This design was run with a modified .lib file in place of the original IHP SG13G2 PDK's. Gate delays, capacitances and power were changed (see the excerpt below), so these are not the results of the original IHP SG13G2. The PDK's .lef, .gds and wire RC files are unchanged.

### src/rtl/fixed_point_pkg.sv
// Shared Q1.15 fixed-point types and constants for the state-vector datapath,
// plus the H-gate sequencer state encoding.
package fixed_point_pkg;

    typedef logic signed [15:0] q15_t;

    localparam q15_t INV_SQRT2 = 16'sh5A82;

    typedef struct packed {
        q15_t r;
        q15_t i;
    } cplx_q15_t;

    typedef enum logic [2:0] {
        ST_IDLE,
        ST_RD_A,
        ST_RD_B,
        ST_CAP,
        ST_WR_A,
        ST_WR_B,
        ST_DONE
    } hseq_state_e;

endpackage

### src/rtl/gate_h.sv
// Combinational Hadamard butterfly: out0 = (a+b)/sqrt2, out1 = (a-b)/sqrt2 per component.
// Zero latency, no flow control; results wrap to 16 bits and round toward -inf.
module gate_h
    import fixed_point_pkg::*;
(
    input  cplx_q15_t a,
    input  cplx_q15_t b,
    output cplx_q15_t out0,
    output cplx_q15_t out1
);

    function automatic q15_t scale(input logic signed [16:0] s);
        logic signed [31:0] se;
        logic signed [31:0] ce;
        logic signed [31:0] p;
        se = {{15{s[16]}}, s};
        ce = {{16{INV_SQRT2[15]}}, INV_SQRT2};
        p  = se * ce;
        // Bits [30:15] are the arithmetic >>>15 truncated back to 16 bits.
        return p[30:15];
    endfunction

    logic signed [16:0] sum_r, sum_i, dif_r, dif_i;

    always_comb begin
        sum_r = {a.r[15], a.r} + {b.r[15], b.r};
        sum_i = {a.i[15], a.i} + {b.i[15], b.i};
        dif_r = {a.r[15], a.r} - {b.r[15], b.r};
        dif_i = {a.i[15], a.i} - {b.i[15], b.i};
        out0.r = scale(sum_r);
        out0.i = scale(sum_i);
        out1.r = scale(dif_r);
        out1.i = scale(dif_i);
    end

endmodule

### src/rtl/h_gate_sequencer.sv
// In-place Hadamard over the whole amplitude RAM, one pair per 5 cycles (read a, read b, capture, write a, write b).
// Latency 5*2^(N_QUBITS-1) cycles from start to done; start is ignored while busy.
module h_gate_sequencer
    import fixed_point_pkg::*;
#(
    parameter int N_QUBITS = 4,
    parameter int ADDR_W   = N_QUBITS,
    parameter int TGT_W    = (N_QUBITS > 1) ? $clog2(N_QUBITS) : 1
) (
    input  logic                clk,
    input  logic                rst_n,
    input  logic                start,
    input  logic [TGT_W-1:0]    target,
    output logic                busy,
    output logic                done,
    output logic                err,
    output logic [ADDR_W-1:0]   mem_addr,
    output logic                mem_we,
    output logic signed [15:0]  mem_wr_r,
    output logic signed [15:0]  mem_wr_i,
    input  logic signed [15:0]  mem_rd_r,
    input  logic signed [15:0]  mem_rd_i
);

    localparam logic [ADDR_W-2:0] K_LAST = '1;
    localparam logic [TGT_W:0]    N_TGT  = (TGT_W+1)'(N_QUBITS);

    hseq_state_e         state;
    logic [TGT_W-1:0]    tgt_q;
    logic [ADDR_W-2:0]   k;
    logic                err_q;
    cplx_q15_t           amp_a, amp_b;
    cplx_q15_t           bf0, bf1, wr_dat;
    logic [ADDR_W-2:0]   k_nxt;
    logic [ADDR_W-1:0]   addr_a, addr_b, addr_a_nxt;
    logic                target_ok;

    // Pair index k with a zero spliced in at bit t gives the lower address of the pair.
    function automatic logic [ADDR_W-1:0] ins_zero(input logic [ADDR_W-2:0] kk,
                                                   input logic [TGT_W-1:0]  t);
        logic [ADDR_W-1:0] kx;
        logic [ADDR_W-1:0] low_mask;
        kx       = {1'b0, kk};
        low_mask = (ADDR_W'(1) << t) - ADDR_W'(1);
        return (kx & low_mask) | ((kx & ~low_mask) << 1);
    endfunction

    always_comb begin
        k_nxt      = k + 1'b1;
        addr_a     = ins_zero(k, tgt_q);
        addr_b     = addr_a | (ADDR_W'(1) << tgt_q);
        addr_a_nxt = ins_zero(k_nxt, tgt_q);
        target_ok  = {1'b0, target} < N_TGT;
    end

    gate_h u_bfly (
        .a    (amp_a),
        .b    (amp_b),
        .out0 (bf0),
        .out1 (bf1)
    );

    // Write data is decoded from state so it is zero whenever reset forces IDLE.
    always_comb begin
        wr_dat = '0;
        if (state == ST_WR_A)      wr_dat = bf0;
        else if (state == ST_WR_B) wr_dat = bf1;
    end

    assign mem_wr_r = wr_dat.r;
    assign mem_wr_i = wr_dat.i;

    // Outputs are loaded on the edge entering each state so they are valid for that whole state.
    always_ff @(posedge clk or negedge rst_n) begin
        if (!rst_n) begin
            state    <= ST_IDLE;
            tgt_q    <= '0;
            k        <= '0;
            err_q    <= 1'b0;
            amp_a    <= '0;
            amp_b    <= '0;
            busy     <= 1'b0;
            done     <= 1'b0;
            err      <= 1'b0;
            mem_we   <= 1'b0;
            mem_addr <= '0;
        end else begin
            done   <= 1'b0;
            err    <= 1'b0;
            mem_we <= 1'b0;
            case (state)
                ST_IDLE: begin
                    mem_addr <= '0;
                    if (start) begin
                        tgt_q <= target;
                        k     <= '0;
                        busy  <= 1'b1;
                        if (target_ok) begin
                            err_q <= 1'b0;
                            state <= ST_RD_A;
                        end else begin
                            err_q <= 1'b1;
                            state <= ST_DONE;
                            done  <= 1'b1;
                            err   <= 1'b1;
                        end
                    end
                end
                ST_RD_A: begin
                    state    <= ST_RD_B;
                    mem_addr <= addr_b;
                end
                ST_RD_B: begin
                    amp_a    <= '{r: mem_rd_r, i: mem_rd_i};
                    state    <= ST_CAP;
                    mem_addr <= addr_a;
                end
                ST_CAP: begin
                    amp_b    <= '{r: mem_rd_r, i: mem_rd_i};
                    state    <= ST_WR_A;
                    mem_addr <= addr_a;
                    mem_we   <= 1'b1;
                end
                ST_WR_A: begin
                    state    <= ST_WR_B;
                    mem_addr <= addr_b;
                    mem_we   <= 1'b1;
                end
                ST_WR_B: begin
                    if (k == K_LAST) begin
                        state    <= ST_DONE;
                        done     <= 1'b1;
                        err      <= err_q;
                        mem_addr <= '0;
                    end else begin
                        k        <= k_nxt;
                        state    <= ST_RD_A;
                        mem_addr <= addr_a_nxt;
                    end
                end
                ST_DONE: begin
                    state    <= ST_IDLE;
                    busy     <= 1'b0;
                    mem_addr <= '0;
                end
                default: begin
                    state    <= ST_IDLE;
                    busy     <= 1'b0;
                    mem_addr <= '0;
                end
            endcase
        end
    end

endmodule

### config.mk
export PLATFORM = ihp-sg13g2
export DESIGN_NAME = h_gate_sequencer
export DESIGN_NICKNAME = d
export VERILOG_FILES = /design/src/rtl/fixed_point_pkg.sv /design/src/rtl/gate_h.sv /design/src/rtl/h_gate_sequencer.sv
export SDC_FILE = /design/constraint.sdc
export NUM_CORES = 1
export LEC_CHECK = 0
export ABC_AREA = 1
export BUFFER_PORTS_ARGS = -buffer_cell sg13g2_buf_2
export CAP_MARGIN = 10
export CORE_MARGIN = 22
export CORE_UTILIZATION = 55
export CTS_CLUSTER_DIAMETER = 200
export DETAILED_ROUTE_END_ITERATION = 10
export LIB_FILES = /design/modified/sg13g2_stdcell_typ_1p20V_25C.lib
export PLACE_DENSITY = 0.82
export SLEW_MARGIN = 40
export SYNTH_ARGS = -nofsm -noshare
export SYNTH_HDL_FRONTEND = slang
export SYNTH_HIERARCHICAL = 1
export SYNTH_SLANG_ARGS = --single-unit
### constraint.sdc
create_clock -name clk -period 10.8 [get_ports clk]
set_input_delay 2.16 -clock clk [delete_from_list [all_inputs] [get_ports clk]]
set_output_delay 2.16 -clock clk [all_outputs]
set_load 0.005 [all_outputs]
### ihp-sg13g2_excerpts/config.mk
# Excerpt of ihp-sg13g2/config.mk
# A value set with ?= is a default, which the design's own settings replace.
export DONT_USE_CELLS += \
sg13g2_lgcp_1 \
sg13g2_sighold \
sg13g2_slgcp_1 \
sg13g2_dfrbp_2
export IO_PLACER_V ?= Metal2
export IO_PLACER_H ?= Metal3
export CORE_MARGIN ?= 17.5
export PLACE_DENSITY ?= 0.65
export MIN_ROUTING_LAYER    ?= Metal2
export MAX_ROUTING_LAYER    ?= Metal5
### ihp-sg13g2_excerpts/tech.lef
# Excerpt of ihp-sg13g2/lef/sg13g2_tech.lef
LAYER Metal2
  TYPE ROUTING ;
  DIRECTION VERTICAL ;
  PITCH 0.48 ;
  WIDTH 0.20 ;
END Metal2
LAYER Metal3
  TYPE ROUTING ;
  DIRECTION HORIZONTAL ;
  PITCH 0.42 ;
  WIDTH 0.20 ;
END Metal3
LAYER Metal4
  TYPE ROUTING ;
  DIRECTION VERTICAL ;
  PITCH 0.48 ;
  WIDTH 0.20 ;
END Metal4
LAYER Metal5
  TYPE ROUTING ;
  DIRECTION HORIZONTAL ;
  PITCH 0.42 ;
  WIDTH 0.20 ;
END Metal5
# Excerpt of ihp-sg13g2/lef/sg13g2_stdcell.lef
SITE CoreSite
  CLASS CORE ;
  SIZE 0.48 BY 3.78 ;
END CoreSite
### ihp-sg13g2_excerpts/setRC.tcl
# Excerpt of ihp-sg13g2/setRC.tcl
# Resistance in kohm and capacitance in pF, per um of wire. Final timing uses extracted values instead.
set_layer_rc -layer Metal2 -resistance 2.53519E-03 -capacitance 1.69121E-04
set_layer_rc -layer Metal3 -resistance 1.54329E-03 -capacitance 1.82832E-04
set_layer_rc -layer Metal4 -resistance 6.31424E-04 -capacitance 1.66454E-04
set_layer_rc -layer Metal5 -resistance 6.84051E-04 -capacitance 8.57431E-05
set_wire_rc -signal -resistance 2.07259E-03 -capacitance 1.73072E-04
set_wire_rc -clock -resistance 2.48603E-03 -capacitance 1.44812E-04
### ihp-sg13g2_excerpts/modified/cells.lib
/* modified .lib: these are not the original PDK's values */
/* An excerpt, not the whole library; the values are the modified ones that the flow read. It holds,
   for a selection of cell families, the type with the most total area after synthesis of run 1.
   Some cells of the worst setup path after layout of run 1 are included. Some of that path's arcs
   have their delay table, with only the index points near the path's slews and loads. Where several
   tables fit an arc's edges, the slowest sets its delay; tables that set no delay on this path are
   left out. The other tables are samples, cut to their first index points. Other cells, attributes
   and tables are omitted. */
/* /design/modified/sg13g2_stdcell_typ_1p20V_25C.lib (modified) */
library (sg13g2_stdcell_typ_1p20V_25C) {
  delay_model : table_lookup;
  capacitive_load_unit (1,pf);
  leakage_power_unit : "1pW";
  time_unit : "1ns";
  voltage_unit : "1V";
  input_threshold_pct_fall : 50;
  input_threshold_pct_rise : 50;
  nom_voltage : 1.2;
  output_threshold_pct_fall : 50;
  output_threshold_pct_rise : 50;
  slew_lower_threshold_pct_fall : 20;
  slew_lower_threshold_pct_rise : 20;
  slew_upper_threshold_pct_fall : 80;
  slew_upper_threshold_pct_rise : 80;
  power_lut_template (POWER_7x7ds1) {
    variable_1 : input_transition_time;
    variable_2 : total_output_net_capacitance;
  }
  lu_table_template (TIMING_DELAY_7x7ds1) {
    variable_1 : input_net_transition;
    variable_2 : total_output_net_capacitance;
  }
  power_lut_template (passive_POWER_7x1ds1) {
    variable_1 : input_transition_time;
  }
  cell (sg13g2_a21oi_1) {
    area : 9.072;
    cell_leakage_power : 239.257;
    pin (Y) {
      direction : "output";
      function : "!((A1*A2)+B1)";
      max_capacitance : 0.3;
    }
    pin (A1) {
      direction : "input";
      capacitance : 0.00316462;
    }
    pin (A2) {
      direction : "input";
      capacitance : 0.00320196;
    }
    pin (B1) {
      direction : "input";
      capacitance : 0.0030222;
    }
  }
  cell (sg13g2_a21oi_2) {
    area : 14.5152;
    pin (Y) {
      direction : "output";
      function : "!((A1*A2)+B1)";
      max_capacitance : 0.6;
      timing () {
        related_pin : "A1";
        timing_sense : negative_unate;
        timing_type : combinational;
        cell_fall (TIMING_DELAY_7x7ds1) {
          index_1 ("0.0966, 0.174, 0.3294");
          index_2 ("0.001, 0.0468, 0.078");
          values ( \
            "0.072008, 0.198496, 0.271558", \
            "0.0911518, 0.240113, 0.317382", \
            "0.117461, 0.30608, 0.396118" \
          );
        }
      }
    }
    pin (A1) {
      direction : "input";
      capacitance : 0.00610369;
    }
    pin (A2) {
      direction : "input";
      capacitance : 0.00638429;
    }
    pin (B1) {
      direction : "input";
      capacitance : 0.00592212;
    }
  }
  cell (sg13g2_and2_1) {
    area : 9.072;
    cell_leakage_power : 189.902;
    pin (X) {
      direction : "output";
      function : "(A*B)";
      max_capacitance : 0.3;
      timing () {
        related_pin : "A";
        timing_sense : positive_unate;
        timing_type : combinational;
        cell_rise (TIMING_DELAY_7x7ds1) {
          index_1 ("0.0186, 0.0966, 0.174");
          index_2 ("0.001, 0.0234");
          values ( \
            "0.11138, 0.226938", \
            "0.165458, 0.282652", \
            "0.200946, 0.319528" \
          );
        }
      }
    }
    pin (A) {
      direction : "input";
      capacitance : 0.00279682;
    }
    pin (B) {
      direction : "input";
      capacitance : 0.00278973;
    }
  }
  cell (sg13g2_buf_2) {
    area : 9.072;
    pin (X) {
      direction : "output";
      function : "A";
      max_capacitance : 0.6;
      timing () {
        related_pin : "A";
        timing_sense : positive_unate;
        timing_type : combinational;
        cell_rise (TIMING_DELAY_7x7ds1) {
          index_1 ("0.3294, 0.6408, 1.263");
          index_2 ("0.001, 0.0468");
          values ( \
            "0.180295, 0.271066", \
            "0.237106, 0.339544", \
            "0.313986, 0.434785" \
          );
        }
      }
    }
    pin (A) {
      direction : "input";
      capacitance : 0.00306453;
    }
  }
  cell (sg13g2_buf_8) {
    area : 23.5872;
    cell_leakage_power : 1198.35;
    pin (X) {
      direction : "output";
      function : "A";
      max_capacitance : 2.4;
    }
    pin (A) {
      direction : "input";
      capacitance : 0.010022;
    }
  }
  cell (sg13g2_dfrbpq_1) {
    area : 48.9888;
    cell_leakage_power : 719.828;
    pin (Q) {
      direction : "output";
      function : "IQ";
      max_capacitance : 0.3;
      timing () {
        related_pin : "CLK";
        timing_sense : non_unate;
        timing_type : rising_edge;
        cell_fall (TIMING_DELAY_7x7ds1) {
          index_1 ("0.0186, 0.0966");
          index_2 ("0.001, 0.0234");
          values ( \
            "0.180513, 0.244668", \
            "0.224516, 0.288818" \
          );
        }
      }
    }
    pin (CLK) {
      direction : "input";
      capacitance : 0.00332362;
      internal_power () {
        rise_power (passive_POWER_7x1ds1) {
          index_1 ("0.0186, 0.0966, 0.174");
          values ( \
            "0.0100526, 0.00970106, 0.00972508" \
          );
        }
      }
    }
    pin (D) {
      direction : "input";
      capacitance : 0.00170354;
    }
    pin (RESET_B) {
      direction : "input";
      capacitance : 0.00610399;
    }
    ff (IQ,IQN) {
      clear : "RESET_B'";
      clocked_on : "CLK";
      next_state : "D";
    }
  }
  cell (sg13g2_inv_1) {
    area : 5.4432;
    cell_leakage_power : 103.955;
    pin (Y) {
      direction : "output";
      function : "!(A)";
      max_capacitance : 0.3;
      timing () {
        related_pin : "A";
        timing_sense : negative_unate;
        timing_type : combinational;
        cell_fall (TIMING_DELAY_7x7ds1) {
          index_1 ("0.0186, 0.0966, 0.174, 0.3294");
          index_2 ("0.001, 0.0234");
          values ( \
            "0.0224687, 0.0815275", \
            "0.0448431, 0.13317", \
            "0.0569597, 0.171641", \
            "0.072284, 0.229209" \
          );
        }
      }
    }
    pin (A) {
      direction : "input";
      capacitance : 0.00249468;
    }
  }
  cell (sg13g2_nand2_1) {
    area : 7.2576;
    cell_leakage_power : 147.055;
    pin (Y) {
      direction : "output";
      function : "!(A*B)";
      max_capacitance : 0.3;
      timing () {
        related_pin : "B";
        timing_sense : negative_unate;
        timing_type : combinational;
        cell_fall (TIMING_DELAY_7x7ds1) {
          index_1 ("0.0186, 0.0966, 0.174");
          index_2 ("0.001, 0.0234");
          values ( \
            "0.0497865, 0.182009", \
            "0.084766, 0.234385", \
            "0.105039, 0.27883" \
          );
        }
      }
    }
    pin (A) {
      direction : "input";
      capacitance : 0.00251076;
    }
    pin (B) {
      direction : "input";
      capacitance : 0.00259096;
    }
  }
  cell (sg13g2_nor2_1) {
    area : 7.2576;
    cell_leakage_power : 150.092;
    pin (Y) {
      direction : "output";
      function : "!(A+B)";
      max_capacitance : 0.3;
      internal_power () {
        related_pin : "B";
        rise_power (POWER_7x7ds1) {
          index_1 ("0.0186, 0.0966, 0.174");
          index_2 ("0.001, 0.0234, 0.039");
          values ( \
            "0.00240467, 0.00285444, 0.00285714", \
            "0.00231487, 0.00258177, 0.00262", \
            "0.00248076, 0.00255796, 0.00257845" \
          );
        }
      }
    }
    pin (A) {
      direction : "input";
      capacitance : 0.00340556;
    }
    pin (B) {
      direction : "input";
      capacitance : 0.00326935;
    }
  }
  cell (sg13g2_nor3_1) {
    area : 9.072;
    pin (Y) {
      direction : "output";
      function : "!(A+B+C)";
      max_capacitance : 0.3;
      timing () {
        related_pin : "C";
        timing_sense : negative_unate;
        timing_type : combinational;
        cell_fall (TIMING_DELAY_7x7ds1) {
          index_1 ("0.0186, 0.0966");
          index_2 ("0.001, 0.0234, 0.039");
          values ( \
            "0.0243414, 0.0747731, 0.108642", \
            "0.0483719, 0.121832, 0.158791" \
          );
        }
      }
    }
    pin (A) {
      direction : "input";
      capacitance : 0.0033723;
    }
    pin (B) {
      direction : "input";
      capacitance : 0.00338493;
    }
    pin (C) {
      direction : "input";
      capacitance : 0.00324661;
    }
  }
  cell (sg13g2_o21ai_1) {
    area : 9.072;
    cell_leakage_power : 230.485;
    pin (Y) {
      direction : "output";
      function : "!((A1+A2)*B1)";
      max_capacitance : 0.3;
      timing () {
        related_pin : "B1";
        timing_sense : negative_unate;
        timing_type : combinational;
        when : "(!A1 * A2)";
        cell_rise (TIMING_DELAY_7x7ds1) {
          index_1 ("0.0186, 0.0966, 0.174");
          index_2 ("0.001, 0.0234");
          values ( \
            "0.0395791, 0.156833", \
            "0.0754879, 0.222357", \
            "0.0943936, 0.27701" \
          );
        }
      }
    }
    pin (A1) {
      direction : "input";
      capacitance : 0.00306811;
    }
    pin (A2) {
      direction : "input";
      capacitance : 0.00303995;
    }
    pin (B1) {
      direction : "input";
      capacitance : 0.00292076;
    }
  }
  cell (sg13g2_or2_1) {
    area : 9.072;
    cell_leakage_power : 179.236;
    pin (X) {
      direction : "output";
      function : "(A+B)";
      max_capacitance : 0.3;
      timing () {
        related_pin : "A";
        timing_sense : positive_unate;
        timing_type : combinational;
        cell_rise (TIMING_DELAY_7x7ds1) {
          index_1 ("0.0186, 0.0966, 0.174");
          index_2 ("0.001, 0.0234");
          values ( \
            "0.0670764, 0.145586", \
            "0.111301, 0.190433", \
            "0.139821, 0.219988" \
          );
        }
      }
    }
    pin (A) {
      direction : "input";
      capacitance : 0.00229594;
    }
    pin (B) {
      direction : "input";
      capacitance : 0.00213632;
    }
  }
  cell (sg13g2_tielo) {
    area : 7.2576;
    cell_leakage_power : 90.8214;
    pin (L_LO) {
      direction : "output";
      function : "0";
    }
  }
  cell (sg13g2_xnor2_1) {
    area : 14.5152;
    cell_leakage_power : 373.953;
    pin (Y) {
      direction : "output";
      function : "!(A^B)";
      max_capacitance : 0.3;
      timing () {
        related_pin : "B";
        timing_sense : non_unate;
        timing_type : combinational;
        cell_rise (TIMING_DELAY_7x7ds1) {
          index_1 ("0.0966, 0.174");
          index_2 ("0.001, 0.0234, 0.039");
          values ( \
            "0.0912813, 0.26163, 0.370909", \
            "0.112756, 0.303101, 0.413553" \
          );
        }
      }
      internal_power () {
        related_pin : "B";
        rise_power (POWER_7x7ds1) {
          index_1 ("0.0186, 0.0966");
          index_2 ("0.001, 0.0234");
          values ( \
            "0.00771602, 0.00768395", \
            "0.00738895, 0.00754187" \
          );
        }
      }
    }
    pin (A) {
      direction : "input";
      capacitance : 0.00573423;
    }
    pin (B) {
      direction : "input";
      capacitance : 0.00519008;
    }
  }
}
Results with the modified .lib:
# Word-level counts from Yosys, hierarchy flattened

Cells that the tools add are included.

Bits of input ports: 37
Register bits: 79
Output and inout port bits: 40
Logic and storage cells: 63

Equal/unequal tests: 8
Reductions and logical operators: 9
$add $sub $neg: 6
Shift operators: 1
$mul: 4
Bitwise gates (word level): 9
Multiplexer cells: 15

Operators by type and width:

| kind                                                                   | count |
|---|---|
| 17-bit by 15-bit multiplier with 30-bit output (second input constant) | 4 |
| 32-bit two-way mux                                                     | 2 |
| 16-bit by 16-bit adder with 17-bit output                              | 2 |
| 16-bit by 16-bit subtractor with 17-bit output                         | 2 |
| 3-bit one-hot mux with 6 select lines                                  | 1 |
| 3-bit two-way mux                                                      | 4 |
| 4-bit OR                                                               | 3 |
| 4-bit one-hot mux with 3 select lines                                  | 1 |
| 3-bit == test (second input constant)                                  | 3 |
| 3-bit by 4-bit bitwise AND with 4-bit output                           | 2 |
| 3-bit bitwise AND                                                      | 2 |
| 3-bit by 2-bit == test with 1-bit output (second input constant)       | 2 |
| 3-bit one-hot mux with 2 select lines                                  | 1 |
| 2-bit OR reduction                                                     | 3 |
| 5-bit OR reduction                                                     | 1 |
| 1-bit two-way mux                                                      | 4 |
| 4-bit two-way mux                                                      | 1 |
| 2-bit != test (second input constant)                                  | 2 |
| 2-bit AND reduction                                                    | 2 |
| 1-bit by 2-bit << shifter with 4-bit output (first input constant)     | 1 |
| 4-bit by 2-bit subtractor with 4-bit output (second input constant)    | 1 |
| 3-bit by 1-bit adder with 3-bit output (second input constant)         | 1 |
| 3-bit by 1-bit == test with 1-bit output (second input constant)       | 1 |
| 3-bit logical NOT                                                      | 1 |
| other kinds (5)                                                        | 5 |

# Longest topological paths before layout

Gate-level depths: netlist of run 1.

Depth after elaboration: 7
Gate-level depth with buffers: 64
Gate-level depth less buffers: 63

# Cells and area by module

Netlist of run 1, hierarchy kept.

By module, submodules not included:

| module           | times used | cells each | area each (um^2) |
|---|---|---|---|
| gate_h           | 1          | 4,191      | 38,446.5 |
| h_gate_sequencer | 1          | 441        | 6,851.1 |

# Worst setup path before layout of run 1

No wires, ideal clock.

Kind: register -> output
Start point: register amp_a[17] (netlist name)
End point: output port mem_wr_r[15]
Buffers on the path: 1
Cell stages (with the launch flop): 51
Setup slack: 4.084 ns
Required time: 8.640 ns
Arrival time: 4.556 ns
Cells stage by stage: dfrbpq_1 > inv_2 > nor2_2 > nor2_2 > a21oi_2 > nor2_2 > a21oi_2 > nor2_2 > nor2_2 > nor2_2 > nor2_2 > nor2_2 > nor2_2 > nor2_2 > nor2_2 > nor2_2 > nor2_2 > nor2_2 > [... 15 more ...] > xnor2_1 > xor2_1 > xnor2_1 > xor2_1 > xnor2_1 > xnor2_1 > nand2_2 > xor2_1 > nand2b_2 > nor2_2 > nor2b_2 > nor2b_2 > nor2_2 > nor2b_2 > nor2b_2 > inv_1 > inv_1 > o21ai_1

RTL lines:

| item                   | RTL line                | RTL |
|---|---|---|
| from (decl)            | h_gate_sequencer.sv:32  | `cplx_q15_t amp_a, amp_b;` |
| from (signal assigned) | h_gate_sequencer.sv:114 | `amp_a <= '{r: mem_rd_r, i: mem_rd_i};` |
| to (decl)              | h_gate_sequencer.sv:19  | `output logic signed [15:0] mem_wr_r,` |

# Cells and area after synthesis of run 1, for the excerpt's cell types

Instances and area:

| library cell     | count | area of all instances (um^2) |
|---|---|---|
| nor2_1           | 1,503 | 10,908.2 |
| xnor2_1          | 303   | 4,398.1 |
| dfrbpq_1         | 79    | 3,870.1 |
| nor3_1           | 394   | 3,574.4 |
| inv_1            | 565   | 3,075.4 |
| a21oi_1          | 223   | 2,023.1 |
| nand2_1          | 237   | 1,720.1 |
| buf_8            | 46    | 1,085.0 |
| o21ai_1          | 70    | 635.0 |
| a21oi_2          | 29    | 420.9 |
| and2_1           | 28    | 254.0 |
| buf_2            | 13    | 117.9 |
| or2_1            | 3     | 27.2 |
| tielo            | 1     | 7.3 |
| other types (24) | 1,138 | 13,181.0 |
| total            | 4,632 | 45,297.7 |

# Worst setup path after layout of run 1, arc by arc

With extracted wires. A load is pins plus wire; the timer also models wire resistance, so a delay can differ from the table's value at that load.

Kind: register -> output
Launch clock arrival: 0.2668 ns

Arcs:

| library cell      | pins     | edges        | input wire delay (ns) | input transition (ns) | output load (pF) | cell delay (ns) | arrival at the output (ns) |
|---|---|---|---|---|---|---|---|
| dfrbpq_1          | CLK -> Q | rise -> fall | 0.0000                | 0.0299                | 0.0147           | 0.2261          | 0.4929 |
| nor2_1            | A -> Y   | fall -> rise | 0.0001                | 0.0622                | 0.0139           | 0.1354          | 0.6284 |
| inv_1             | A -> Y   | rise -> fall | 0.0000                | 0.1356                | 0.0062           | 0.0745          | 0.7030 |
| a21oi_1           | A1 -> Y  | fall -> rise | 0.0001                | 0.0507                | 0.0118           | 0.1382          | 0.8413 |
| nor2b_2           | A -> Y   | rise -> fall | 0.0002                | 0.1373                | 0.0135           | 0.0723          | 0.9138 |
| nor2b_2           | A -> Y   | fall -> rise | 0.0001                | 0.0492                | 0.0110           | 0.0712          | 0.9851 |
| nor2b_2           | A -> Y   | rise -> fall | 0.0001                | 0.0668                | 0.0126           | 0.0513          | 1.0365 |
| nor2b_1           | A -> Y   | fall -> rise | 0.0001                | 0.0413                | 0.0106           | 0.1026          | 1.1392 |
| nor2b_2           | A -> Y   | rise -> fall | 0.0000                | 0.1072                | 0.0133           | 0.0652          | 1.2044 |
| nor2b_2           | A -> Y   | fall -> rise | 0.0002                | 0.0438                | 0.0123           | 0.0737          | 1.2783 |
| nor2b_2           | A -> Y   | rise -> fall | 0.0001                | 0.0710                | 0.0108           | 0.0499          | 1.3283 |
| nor2b_1           | A -> Y   | fall -> rise | 0.0001                | 0.0352                | 0.0106           | 0.1004          | 1.4288 |
| [... 30 more ...] | --       | --           | --                    | --                    | --               | --              | -- |
| xnor2_1           | B -> Y   | rise -> rise | 0.0001                | 0.1731                | 0.0228           | 0.2976          | 5.1388 |
| a21oi_2           | A1 -> Y  | rise -> fall | 0.0002                | 0.2707                | 0.0220           | 0.1868          | 5.3259 |
| nor3_1            | B -> Y   | fall -> rise | 0.0005                | 0.1349                | 0.0070           | 0.1633          | 5.4897 |
| nor2_2            | A -> Y   | rise -> fall | 0.0000                | 0.1402                | 0.0146           | 0.0894          | 5.5791 |
| nor2b_2           | A -> Y   | fall -> rise | 0.0003                | 0.0571                | 0.0088           | 0.0664          | 5.6458 |
| nor2b_2           | A -> Y   | rise -> fall | 0.0001                | 0.0596                | 0.0136           | 0.0503          | 5.6962 |
| nor2b_2           | A -> Y   | fall -> rise | 0.0001                | 0.0393                | 0.0041           | 0.0465          | 5.7429 |
| nor3_1            | C -> Y   | rise -> fall | 0.0000                | 0.0390                | 0.0066           | 0.0447          | 5.7877 |
| nor2b_2           | A -> Y   | fall -> rise | 0.0000                | 0.0493                | 0.0037           | 0.0481          | 5.8358 |
| nand2_1           | B -> Y   | rise -> fall | 0.0000                | 0.0395                | 0.0034           | 0.0737          | 5.9095 |
| o21ai_1           | B1 -> Y  | fall -> rise | 0.0000                | 0.0899                | 0.0192           | 0.1895          | 6.0990 |
| buf_2             | A -> X   | rise -> rise | 0.0005                | 0.3420                | 0.0108           | 0.2022          | 6.3017 |

Arrival time: 6.3018 ns
Required time: 8.6400 ns
Setup slack: 2.3382 ns

Results with the modified .lib:
==> metrics.cfg, run 1 <==
[outcome]
run_status=finished with violations
violations=max-fanout violations

[yosys]
synthTopCellsByCount=1,503 x nor2_1, 565 x inv_1, 394 x nor3_1, 322 x nor2_2, 303 x xnor2_1
syn-num-nets=4669
synth_warnings=4
ys_ff_latch=79
synth_cell_types=38
ys_seq_area_frac=0.0854
netlist_top_cells_area=nor2_1 24%, xnor2_1 9.7%, dfrbpq_1 8.5%, nor3_1 7.9%, nor2_2 7.7%
synth_top_area_frac=0.241
syn_inst=4632
synth_top_cell_by_area=nor2_1
yosys_most_used_dff=dfrbpq_1
synth.most_common_cell=nor2_1
syn_area_um2=45300
synth.avg_cell_area_um2=9.78

[worst_setup_path]
r2r-end=amp_b[14]
startpoint=amp_a[1]
crit_top_cell=nor2b_2
rrSetupSlack_ns=8.80
critPathMaxStageDelay_ns=0.67
worstPathMaxFanout=7
crit_path_end_kind=primary output
required_ns=8.64
regToRegStartpoint=state[1]
crit_end=mem_wr_i[14]
slowest_stage=xnor2_1
worstPathArrival_ns=6.30
startpoint_type=flop
rr_worst_depth=9
critical_path_class=flop to primary output

[cts]
cts_tree=done
cts_sinks=79
cts_buffer_depth=2
clkTransAtPathRegs_ns=0.03
ctsHtreeMaxLevel=4
clk-insertion-delay-late_ns=0.28
cts_buffers=17
cts_resized=0
cts_root_buffer=buf_16
cts_setup_buffers=0
cts-hold-fix-buffers=0

[die]
tapCellCount=0
dieArea_um2=110000
start_util=0.558
rows=75
die_w_um=331
coreArea_um2=81200
ios=77
die_h_um=331

[cells_and_area]
fin_util=0.559
drive_gt1_frac=0.166
nFillCells=5077
nNetsFinal=4727
syn2layout_area_growth_pct=0.212
diodes=0

[timing]
setup_viol=0
clock_skew_ns=0.00949
slew_viol_final=0
fin_crit_sh=0.784
fin_tns_setup_ns=0
drv_fanout=1
fin_crit_ns=8.46
tightest_slew_ns=0.848
finalHoldViolations=0
rsz0062_at_grt=no
slew_headroom=0.662
fmax_ghz=0.118

[grt]
antenna_found_initial=0
grt-ovfl-total=0
grt_max_degree=17
grt_use_total=0.101
grt_pass1_wl_mm=140
grt_pass1_vias=25094

[drt]
drt_first_iter_violations=1309
drc_errors=0
wl_per_cell_um=18.2
ant_nets=0
drt-vias-per-instance=5.68
wirelength_mm=85.4
first_pass_iters=5
num_vias=26650

[place]
io_buffers=75
place_congestion=0.495
hpwlAfterDp_mm=73.8

[worst_hold_path]
min_path_type=flop to flop

[job]
max-cap-violations=0

-- worst min-delay path by stage --
stage          slack, ns   endpoint       from  cells after the start
6_report            0.36  amp_b[12]  amp_b[12]                      2
3_3_place_gp        0.35  amp_b[12]  amp_b[12]                      2
5_1_grt             0.39  amp_b[12]  amp_b[12]                      2
4_1_cts             0.37  amp_b[12]  amp_b[12]                      2
3_5_place_dp        0.36  amp_b[12]  amp_b[12]                      2
2_1_floorplan       0.34  amp_b[10]  amp_b[10]                      2
-- cells in the final DEF (no fill, tap or decap), types with 3 or more instances in the layout --
master    synthesis  layout
a21o_1            3       3
a21oi_1         223     223
a21oi_2          29      29
a221oi_1          3       3
a22oi_1          17      17
and2_1           28      28
buf_1            11      58
buf_16            5      17
buf_2            13      76
dfrbpq_1         79      79
inv_1           565     565
inv_16            3       3
inv_2            51      51
inv_4            48      48
inv_8             5       5
nand2_1         237     237
nand2_2          28      28
nand2b_1          9       9
nand3_1           7       7
nor2_1         1503    1503
nor2_2          322     322
nor2b_1         290     290
nor2b_2          79      79
nor3_1          394     394
nor3_2          114     114
nor4_1            9       9
nor4_2            4       4
o21ai_1          70      70
or2_1             3       3
xnor2_1         303     303
xor2_1          107     107
-- worst max-delay path: cells and delay by family, from the launching register on --
| kind | cells | cell delay [ns] |
|---|---|---|
| AND/OR/NAND/NOR | 39 | 3.12 |
| buffers and inverters | 5 | 0.54 |
| XOR/XNOR | 4 | 1.36 |
| AO/OA/AOI/OAI | 5 | 0.80 |
| flip-flops | 1 | 0.23 |
-- sequential cells by signal, summed over array words and instances, names as in the netlist --
name	cells
amp_a	32
done	1
busy	1
amp_b	32
k	3
state	3
tgt_q	2
mem_we	1
mem_addr	4
-- through the flow --
step	instance area (um^2)	setup WS (ns)	hold slack [ns]	std cells
CTS	45400	2.36	0.367	4689
global route	45400	1.71	0.388	4689
floorplan	45300	4.08	0.335	4632
global placement	44600	2.87	0.348	4671
detailed placement	44600	2.71	0.360	4671
finish	45400	2.34	0.364	4689
-- layer usage --
metal / share of wire / wire length [um] / up-vias / global-route usage
Metal3: 0.42 / 35700 / 668 / 0.157
Metal2: 0.53 / 45700 / 11645 / 0.253
Metal4: 0.047 / 4060 / 4 / 0.00330
Metal1: - / - / 14333 / -
Metal5: 0.00011 / 9 / - / 0
-- layout make-up --
| cell class | instances | area, um^2 | share of cell area |
|---|---|---|---|
| multi-input combinational | 3786 | 35500 | 0.781 |
| inverter | 672 | 4160 | 0.0917 |
| sequential | 79 | 3870 | 0.0853 |
| timing repair buffer | 133 | 1100 | 0.0243 |
| clock buffer | 18 | 780 | 0.0172 |
| tie | 1 | 7.26 | 0.000160 |
-- kinds of logic (layout without fill, tap and decap cells) --
| logic type | Yosys count | in the layout | share of synthesized area |
|---|---|---|---|
| flip-flops | 79 | 79 | 0.0854 |
| AO/OA/AOI/OAI | 345 | 345 | 0.0738 |
| buffers and inverters | 766 | 823 | 0.131 |
| AND/OR/NAND/NOR | 3031 | 3031 | 0.578 |
| other | 1 | 1 | 0.000160 |
| XOR/XNOR | 410 | 410 | 0.131 |
Power of run 1 is left out: the tool's default activity adds up to more than one toggle a clock period on the data nets, which glitch-free logic cannot reach.
==> inputs of run 2 (changes only) <==
Settings changed: PLACE_DENSITY 0.82 to 0.85.
Clock period 10.8 ns to 7.2 ns, I/O delays scaled along.
Results with the modified .lib:
==> run 2 against run 1 <==
Against the previous run:
- the flow finishes with violations (max-fanout violations, negative setup slack)
- sequential share of layout area fell by 0.73 points
- global-route usage increased by 0.18 points
- via count rose by 11%
- die area unchanged
- worst hold slack improved by 0.0049 ns
- design area up 9.9%
- clock-buffer cell count did not move
- critical path type unchanged
- critical endpoint is now mem_wr_r[15]
- highest routed layer unchanged
==> metrics.cfg, run 2 (synthesized netlist as in run 1, its figures left out) <==
[cts]
cts_sinks=79  ; unchanged
cts_buffers=17  ; unchanged
ctsHtreeMaxLevel=4  ; unchanged
cts_tree=done
clk-insertion-delay-late_ns=0.28  ; about the same
cts_root_buffer=buf_16
cts-hold-fix-buffers=0  ; unchanged
clkTransAtPathRegs_ns=0.03  ; about the same
cts_buffer_depth=2  ; unchanged

[die]
start_util=0.558  ; unchanged
rows=75  ; unchanged
coreArea_um2=81200  ; unchanged
tapCellCount=0  ; unchanged
die_w_um=331  ; unchanged
die_h_um=331  ; unchanged
ios=77  ; unchanged
dieArea_um2=110000  ; unchanged

[worst_setup_path]
worstPathArrival_ns=6.05  ; -0.25 ns
startpoint_type=flop
regToRegStartpoint=state[1]
rrSetupSlack_ns=5.29  ; -3.51 ns
worstPathMaxFanout=7  ; unchanged
r2r-end=amp_b[15]
slowest_stage=dfrbpq_2
critical_path_class=flop to primary output
rr_worst_depth=9  ; unchanged
required_ns=5.76  ; -2.88 ns
critPathMaxStageDelay_ns=0.25  ; -0.42 ns
crit_path_end_kind=primary output
crit_top_cell=buf_1

[drt]
wl_per_cell_um=19.7  ; +8.0%
drc_errors=0  ; unchanged
first_pass_iters=5  ; unchanged
ant_nets=0  ; unchanged
drt-vias-per-instance=5.89  ; +3.7%
wirelength_mm=98.8  ; +16%
drt_first_iter_violations=1800  ; +38%
num_vias=29590  ; +11%

[timing]
fin_tns_setup_ns=-0.813  ; -0.813 ns
fin_crit_ns=7.49
setup_slack_ns=-0.292  ; -2.63 ns
slew_headroom=0.787  ; +0.125
setup_viol=6  ; +6
tightest_slew_ns=0.535  ; -0.313 ns
fmax_ghz=0.133
rsz0062_at_grt=yes
fin_crit_sh=1.04
drv_fanout=1  ; unchanged
slew_viol_final=0  ; unchanged
finalHoldViolations=0  ; unchanged
clock_skew_ns=0.00668  ; -0.00281 ns

[place]
io_buffers=75  ; unchanged
place_congestion=0.501  ; +1.1%
hpwlAfterDp_mm=74.4  ; +0.73%

[cells_and_area]
diodes=0  ; unchanged
layout_common_cells=1,336 x nor2_1, 546 x inv_1, 489 x nor2_2
drive_gt1_frac=0.241  ; +0.0747
nNetsFinal=5058  ; +7.0%
top_regs=amp_a (32), amp_b (32), mem_addr (4)
multi_input_area_um2=37100  ; +4.7%
final_common_cell=nor2_1
syn2layout_area_growth_pct=10.1
seqCellArea_um2=3890  ; +0.47%
nFillCells=4549  ; -10%

[worst_hold_path]
whs_endpoint=amp_b[10]
min-delay-start=amp_b[10]
min_path_cells=2  ; unchanged
min_path_type=flop to flop

[grt]
grt_use_total=0.103  ; +0.00184
grt_max_degree=17  ; unchanged
grt_pass1_vias=25536  ; +1.8%
antenna_found_initial=0  ; unchanged
grt-ovfl-total=0  ; unchanged
grt_pass1_wl_mm=142  ; +1.8%

[outcome]
violations=max-fanout violations, negative setup slack
run_status=finished with violations

[job]
max-cap-violations=0  ; unchanged

==> run 2: worst max-delay path by stage <==
stage / startpoint / end / slack, ns / depth (start not counted)
floorplan: amp_a[17] / mem_wr_r[15] / 1.20 / 50
global placement: amp_a[17] / mem_wr_r[12] / 0.36 / 51
detailed placement: amp_a[1] / mem_wr_i[15] / 0.16 / 53
CTS: amp_a[1] / mem_wr_i[15] / -0.005 / 53
global route: amp_b[17] / mem_wr_r[15] / -0.68 / 61
finish: amp_b[17] / mem_wr_r[15] / -0.29 / 61
==> run 2: cell type report <==
class                           count  area share
Multi-Input combinational cell   3786       0.744
Inverter                          672      0.0843
Sequential cell                    79      0.0779
Timing Repair Buffer              464      0.0777
Clock buffer                       18      0.0156
Tie cell                            1    0.000145
==> run 2: per-stage QoR <==
step | hold slack [ns] | instance area (um^2) | std cells | worst slack (ns) | utilization
CTS | 0.368 | 46000 | 4752 | -0.00467 | 0.566
floorplan | 0.335 | 45300 | 4632 | 1.20 | -
global route | 0.394 | 49900 | 5020 | -0.682 | 0.614
finish | 0.369 | 49900 | 5020 | -0.292 | 0.614
detailed placement | 0.353 | 44900 | 4712 | 0.163 | 0.553
global placement | 0.351 | 44900 | 4712 | 0.363 | 0.553
==> run 2: layer usage <==
metal	wire length [um]	track usage
Metal2	52900	0.265
Metal3	37000	0.153
Metal5	96	0
Metal4	8690	0.00400
==> run 2: worst max-delay path: cells and delay by family, from the launching register on <==
family                 cells  cell delay [ns]
buffers and inverters     34             3.08
flip-flops                 1             0.25
AND/OR/NAND/NOR           22             2.04
AO/OA/AOI/OAI              5             0.37
==> run 2: what timing repair did <==
action / CTS / global route
hold endpoints to repair: 0 / 0
setup buffers: 22 / 268
gates resized for setup: 20 / 403
setup endpoints to repair: 8 / 23
pin swaps: 18 / 267
Power of run 2 is left out for the same reason.
==> inputs of run 3 (changes only) <==
Settings changed: ABC_AREA 1 to unset, CORE_MARGIN 22 to 35, PLACE_DENSITY 0.85 to 0.84.
Results with the modified .lib:
==> run 3 against run 2 <==
Against the previous run:
- the run still ends with max-fanout violations, negative setup slack unresolved
- clock-buffer cell count is the same
- clock skew grew 0.0052 ns
- sequential cell count stayed put
- synthesized area rose by 25%
- maximum frequency is 5.8% lower
- critical path depth decreased by 28
- global-route usage is 2.1 points higher
==> metrics.cfg, run 3 <==
[worst_setup_path]
worstPathArrival_ns=6.51  ; +0.46 ns
critPathMaxStageDelay_ns=0.32  ; +0.07 ns
crit_path_end_kind=primary output
rr_worst_depth=7  ; -2
required_ns=5.76  ; about the same
slowest_stage=o21ai_1
worstPathMaxFanout=5  ; -2
crit_top_cell=o21ai_1
critical_path_class=flop to primary output
startpoint_type=flop

[die]
start_util=0.557  ; -0.000684
ios=77  ; unchanged
rows=84  ; +12%
die_w_um=391  ; +18%
die_h_um=391  ; +18%
dieArea_um2=153000  ; +40%
tapCellCount=0  ; unchanged
coreArea_um2=102000  ; +25%

[cts]
clk-insertion-delay-late_ns=0.28  ; about the same
cts_root_buffer=buf_16
clkTransAtPathRegs_ns=0.03  ; about the same
cts_buffers=17  ; unchanged
cts_sinks=79  ; unchanged
cts_buffer_depth=2  ; unchanged
ctsHtreeMaxLevel=4  ; unchanged
cts_tree=done
cts-hold-fix-buffers=0  ; unchanged

[yosys]
netlist_top_cells_area=xnor2_1 15%, o21ai_1 7.9%, dfrbpq_1 6.8%, nor2_1 6.6%, nand2_1 6.5%
ys_ff_latch=79  ; unchanged
synth_top_cell_by_area=xnor2_1
synth_mux_area_frac=0.0474  ; +0.0474
synth_cell_types=43  ; +13%
synth_top_area_frac=0.146  ; -0.0944
synth_warnings=4  ; unchanged
synth_compound_area_frac=0.236  ; +0.162
synth.avg_cell_area_um2=10.7  ; +9.2%
yosys_most_used_dff=dfrbpq_1
synth_xor_area_frac=0.178  ; +0.0466
synthTopCellsByCount=572 x xnor2_1, 517 x nor2_1, 508 x nand2_1, 491 x o21ai_1, 476 x buf_1
syn_area_um2=56700  ; +25%
synth.most_common_cell=xnor2_1
synth_comb_area_leader=simple AND/OR/NAND/NOR gates
syn_inst=5309  ; +15%
synth-simple-area-share=0.337  ; -0.241
syn-num-nets=5346  ; +14%
ys_seq_area_frac=0.0683  ; -0.0172

[drt]
drt_first_iter_violations=4545  ; +150%
wirelength_mm=160  ; +62%
ant_nets=0  ; unchanged
wl_per_cell_um=26.6  ; +35%
drt-vias-per-instance=7.11  ; +21%
first_pass_iters=5  ; unchanged
num_vias=42763  ; +45%
drc_errors=0  ; unchanged

[timing]
rsz0062_at_grt=yes
fmax_ghz=0.126  ; -5.8%
fin_crit_ns=7.95  ; +0.458 ns
tightest_slew_ns=0.744  ; +0.209 ns
fin_crit_sh=1.10  ; +0.0637
setup_slack_ns=-0.751  ; -0.458 ns
drv_fanout=1  ; unchanged
slew_headroom=0.703  ; -0.0832
setup_viol=17  ; +11
slew_viol_final=0  ; unchanged
finalHoldViolations=0  ; unchanged
timing.hold.ws_ns=0.415  ; +0.0455 ns
clock_skew_ns=0.0119  ; +0.00523 ns

[grt]
grt_pass1_vias=37282  ; +46%
grt-ovfl-total=0  ; unchanged
grt_pass1_wl_mm=239  ; +68%
grt_use_total=0.123  ; +0.0210
antenna_found_initial=0  ; unchanged
grt_max_degree=17  ; unchanged

[place]
io_buffers=75  ; unchanged
dp_cells=5558  ; +18%
post-place-ws_ns=-0.398  ; -0.561 ns
hpwlAfterDp_mm=116  ; +56%
place_congestion=0.558  ; +11%

[cells_and_area]
instances_no_fill=6017  ; +20%
top_regs=amp_a (32), amp_b (32), mem_addr (4)
nNetsFinal=6053  ; +20%
fin_util=0.616  ; +0.00223
drive_gt1_frac=0.0861  ; -0.155
layout_common_cells=1,127 x buf_1, 572 x xnor2_1, 507 x nor2_1
syn2layout_area_growth_pct=10.7
final_common_cell=buf_1

[job]
max-cap-violations=0  ; unchanged

[worst_hold_path]
min_path_type=flop to flop
min_path_cells=2  ; unchanged

[outcome]
run_status=finished with violations
violations=max-fanout violations, negative setup slack

==> run 3: layer usage <==
layer / global-route usage / wire [um] / vias up
Metal1: - / - / 19474
Metal2: 0.309 / 68600 / 18894
Metal3: 0.175 / 62900 / 4247
Metal4: 0.0249 / 27400 / 148
Metal5: 0.000840 / 897 / -
==> run 3: cell type report <==
class | count | area [um^2]
multi-input cells | 4330 | 45800
fillers | 5286 | 39100
repair buffers | 1418 | 11300
flip-flops and latches | 79 | 3900
inverters | 169 | 927
clock buffers | 18 | 780
diodes | 2 | 10.9
tie cells | 1 | 7.26
==> run 3: worst paths after layout <==
kind                       slack (ns)      start            to
setup / recovery                -0.75  amp_a[17]  mem_wr_r[13]
hold / removal                   0.41       busy          busy
setup reg to reg                 4.90   state[1]     amp_b[29]
hold reg to reg                  0.41       busy          busy
max in group asynchronous        4.68      rst_n     amp_a[13]
min in group asynchronous        1.73      rst_n     amp_b[22]
==> run 3: timing repair <==
action | CTS | global route
endpoints found under the hold margin | 0 | 0
endpoints found under the setup margin | 15 | 28
pin swaps | 269 | 234
gates resized for setup | 167 | 113
setup buffers | 367 | 169
==> run 3: through the flow <==
step | area (um^2) | setup TNS (ns)
after detailed placement | 57500 | -2.91
after CTS | 61700 | -2.33
final | 62700 | -9.14
after global routing | 62700 | -17.40
after global placement | 57500 | -0.529
after floorplan | 56700 | 0
==> run 3: critical path, delay by kind of cell, from the launching register on <==
kind	cells	cell delay, ns
AO/OA/AOI/OAI	15	2.98
buffers and inverters	7	0.91
flip-flops	1	0.26
XOR/XNOR	5	1.02
AND/OR/NAND/NOR	6	1.08
==> run 3: logic make-up after synthesis <==
family	count (synthesis)
buffers and inverters	899
XOR/XNOR	695
other	1
AND/OR/NAND/NOR	2173
flip-flops	79
AO/OA/AOI/OAI	1314
multiplexers	148
Power of run 3 is left out for the same reason.
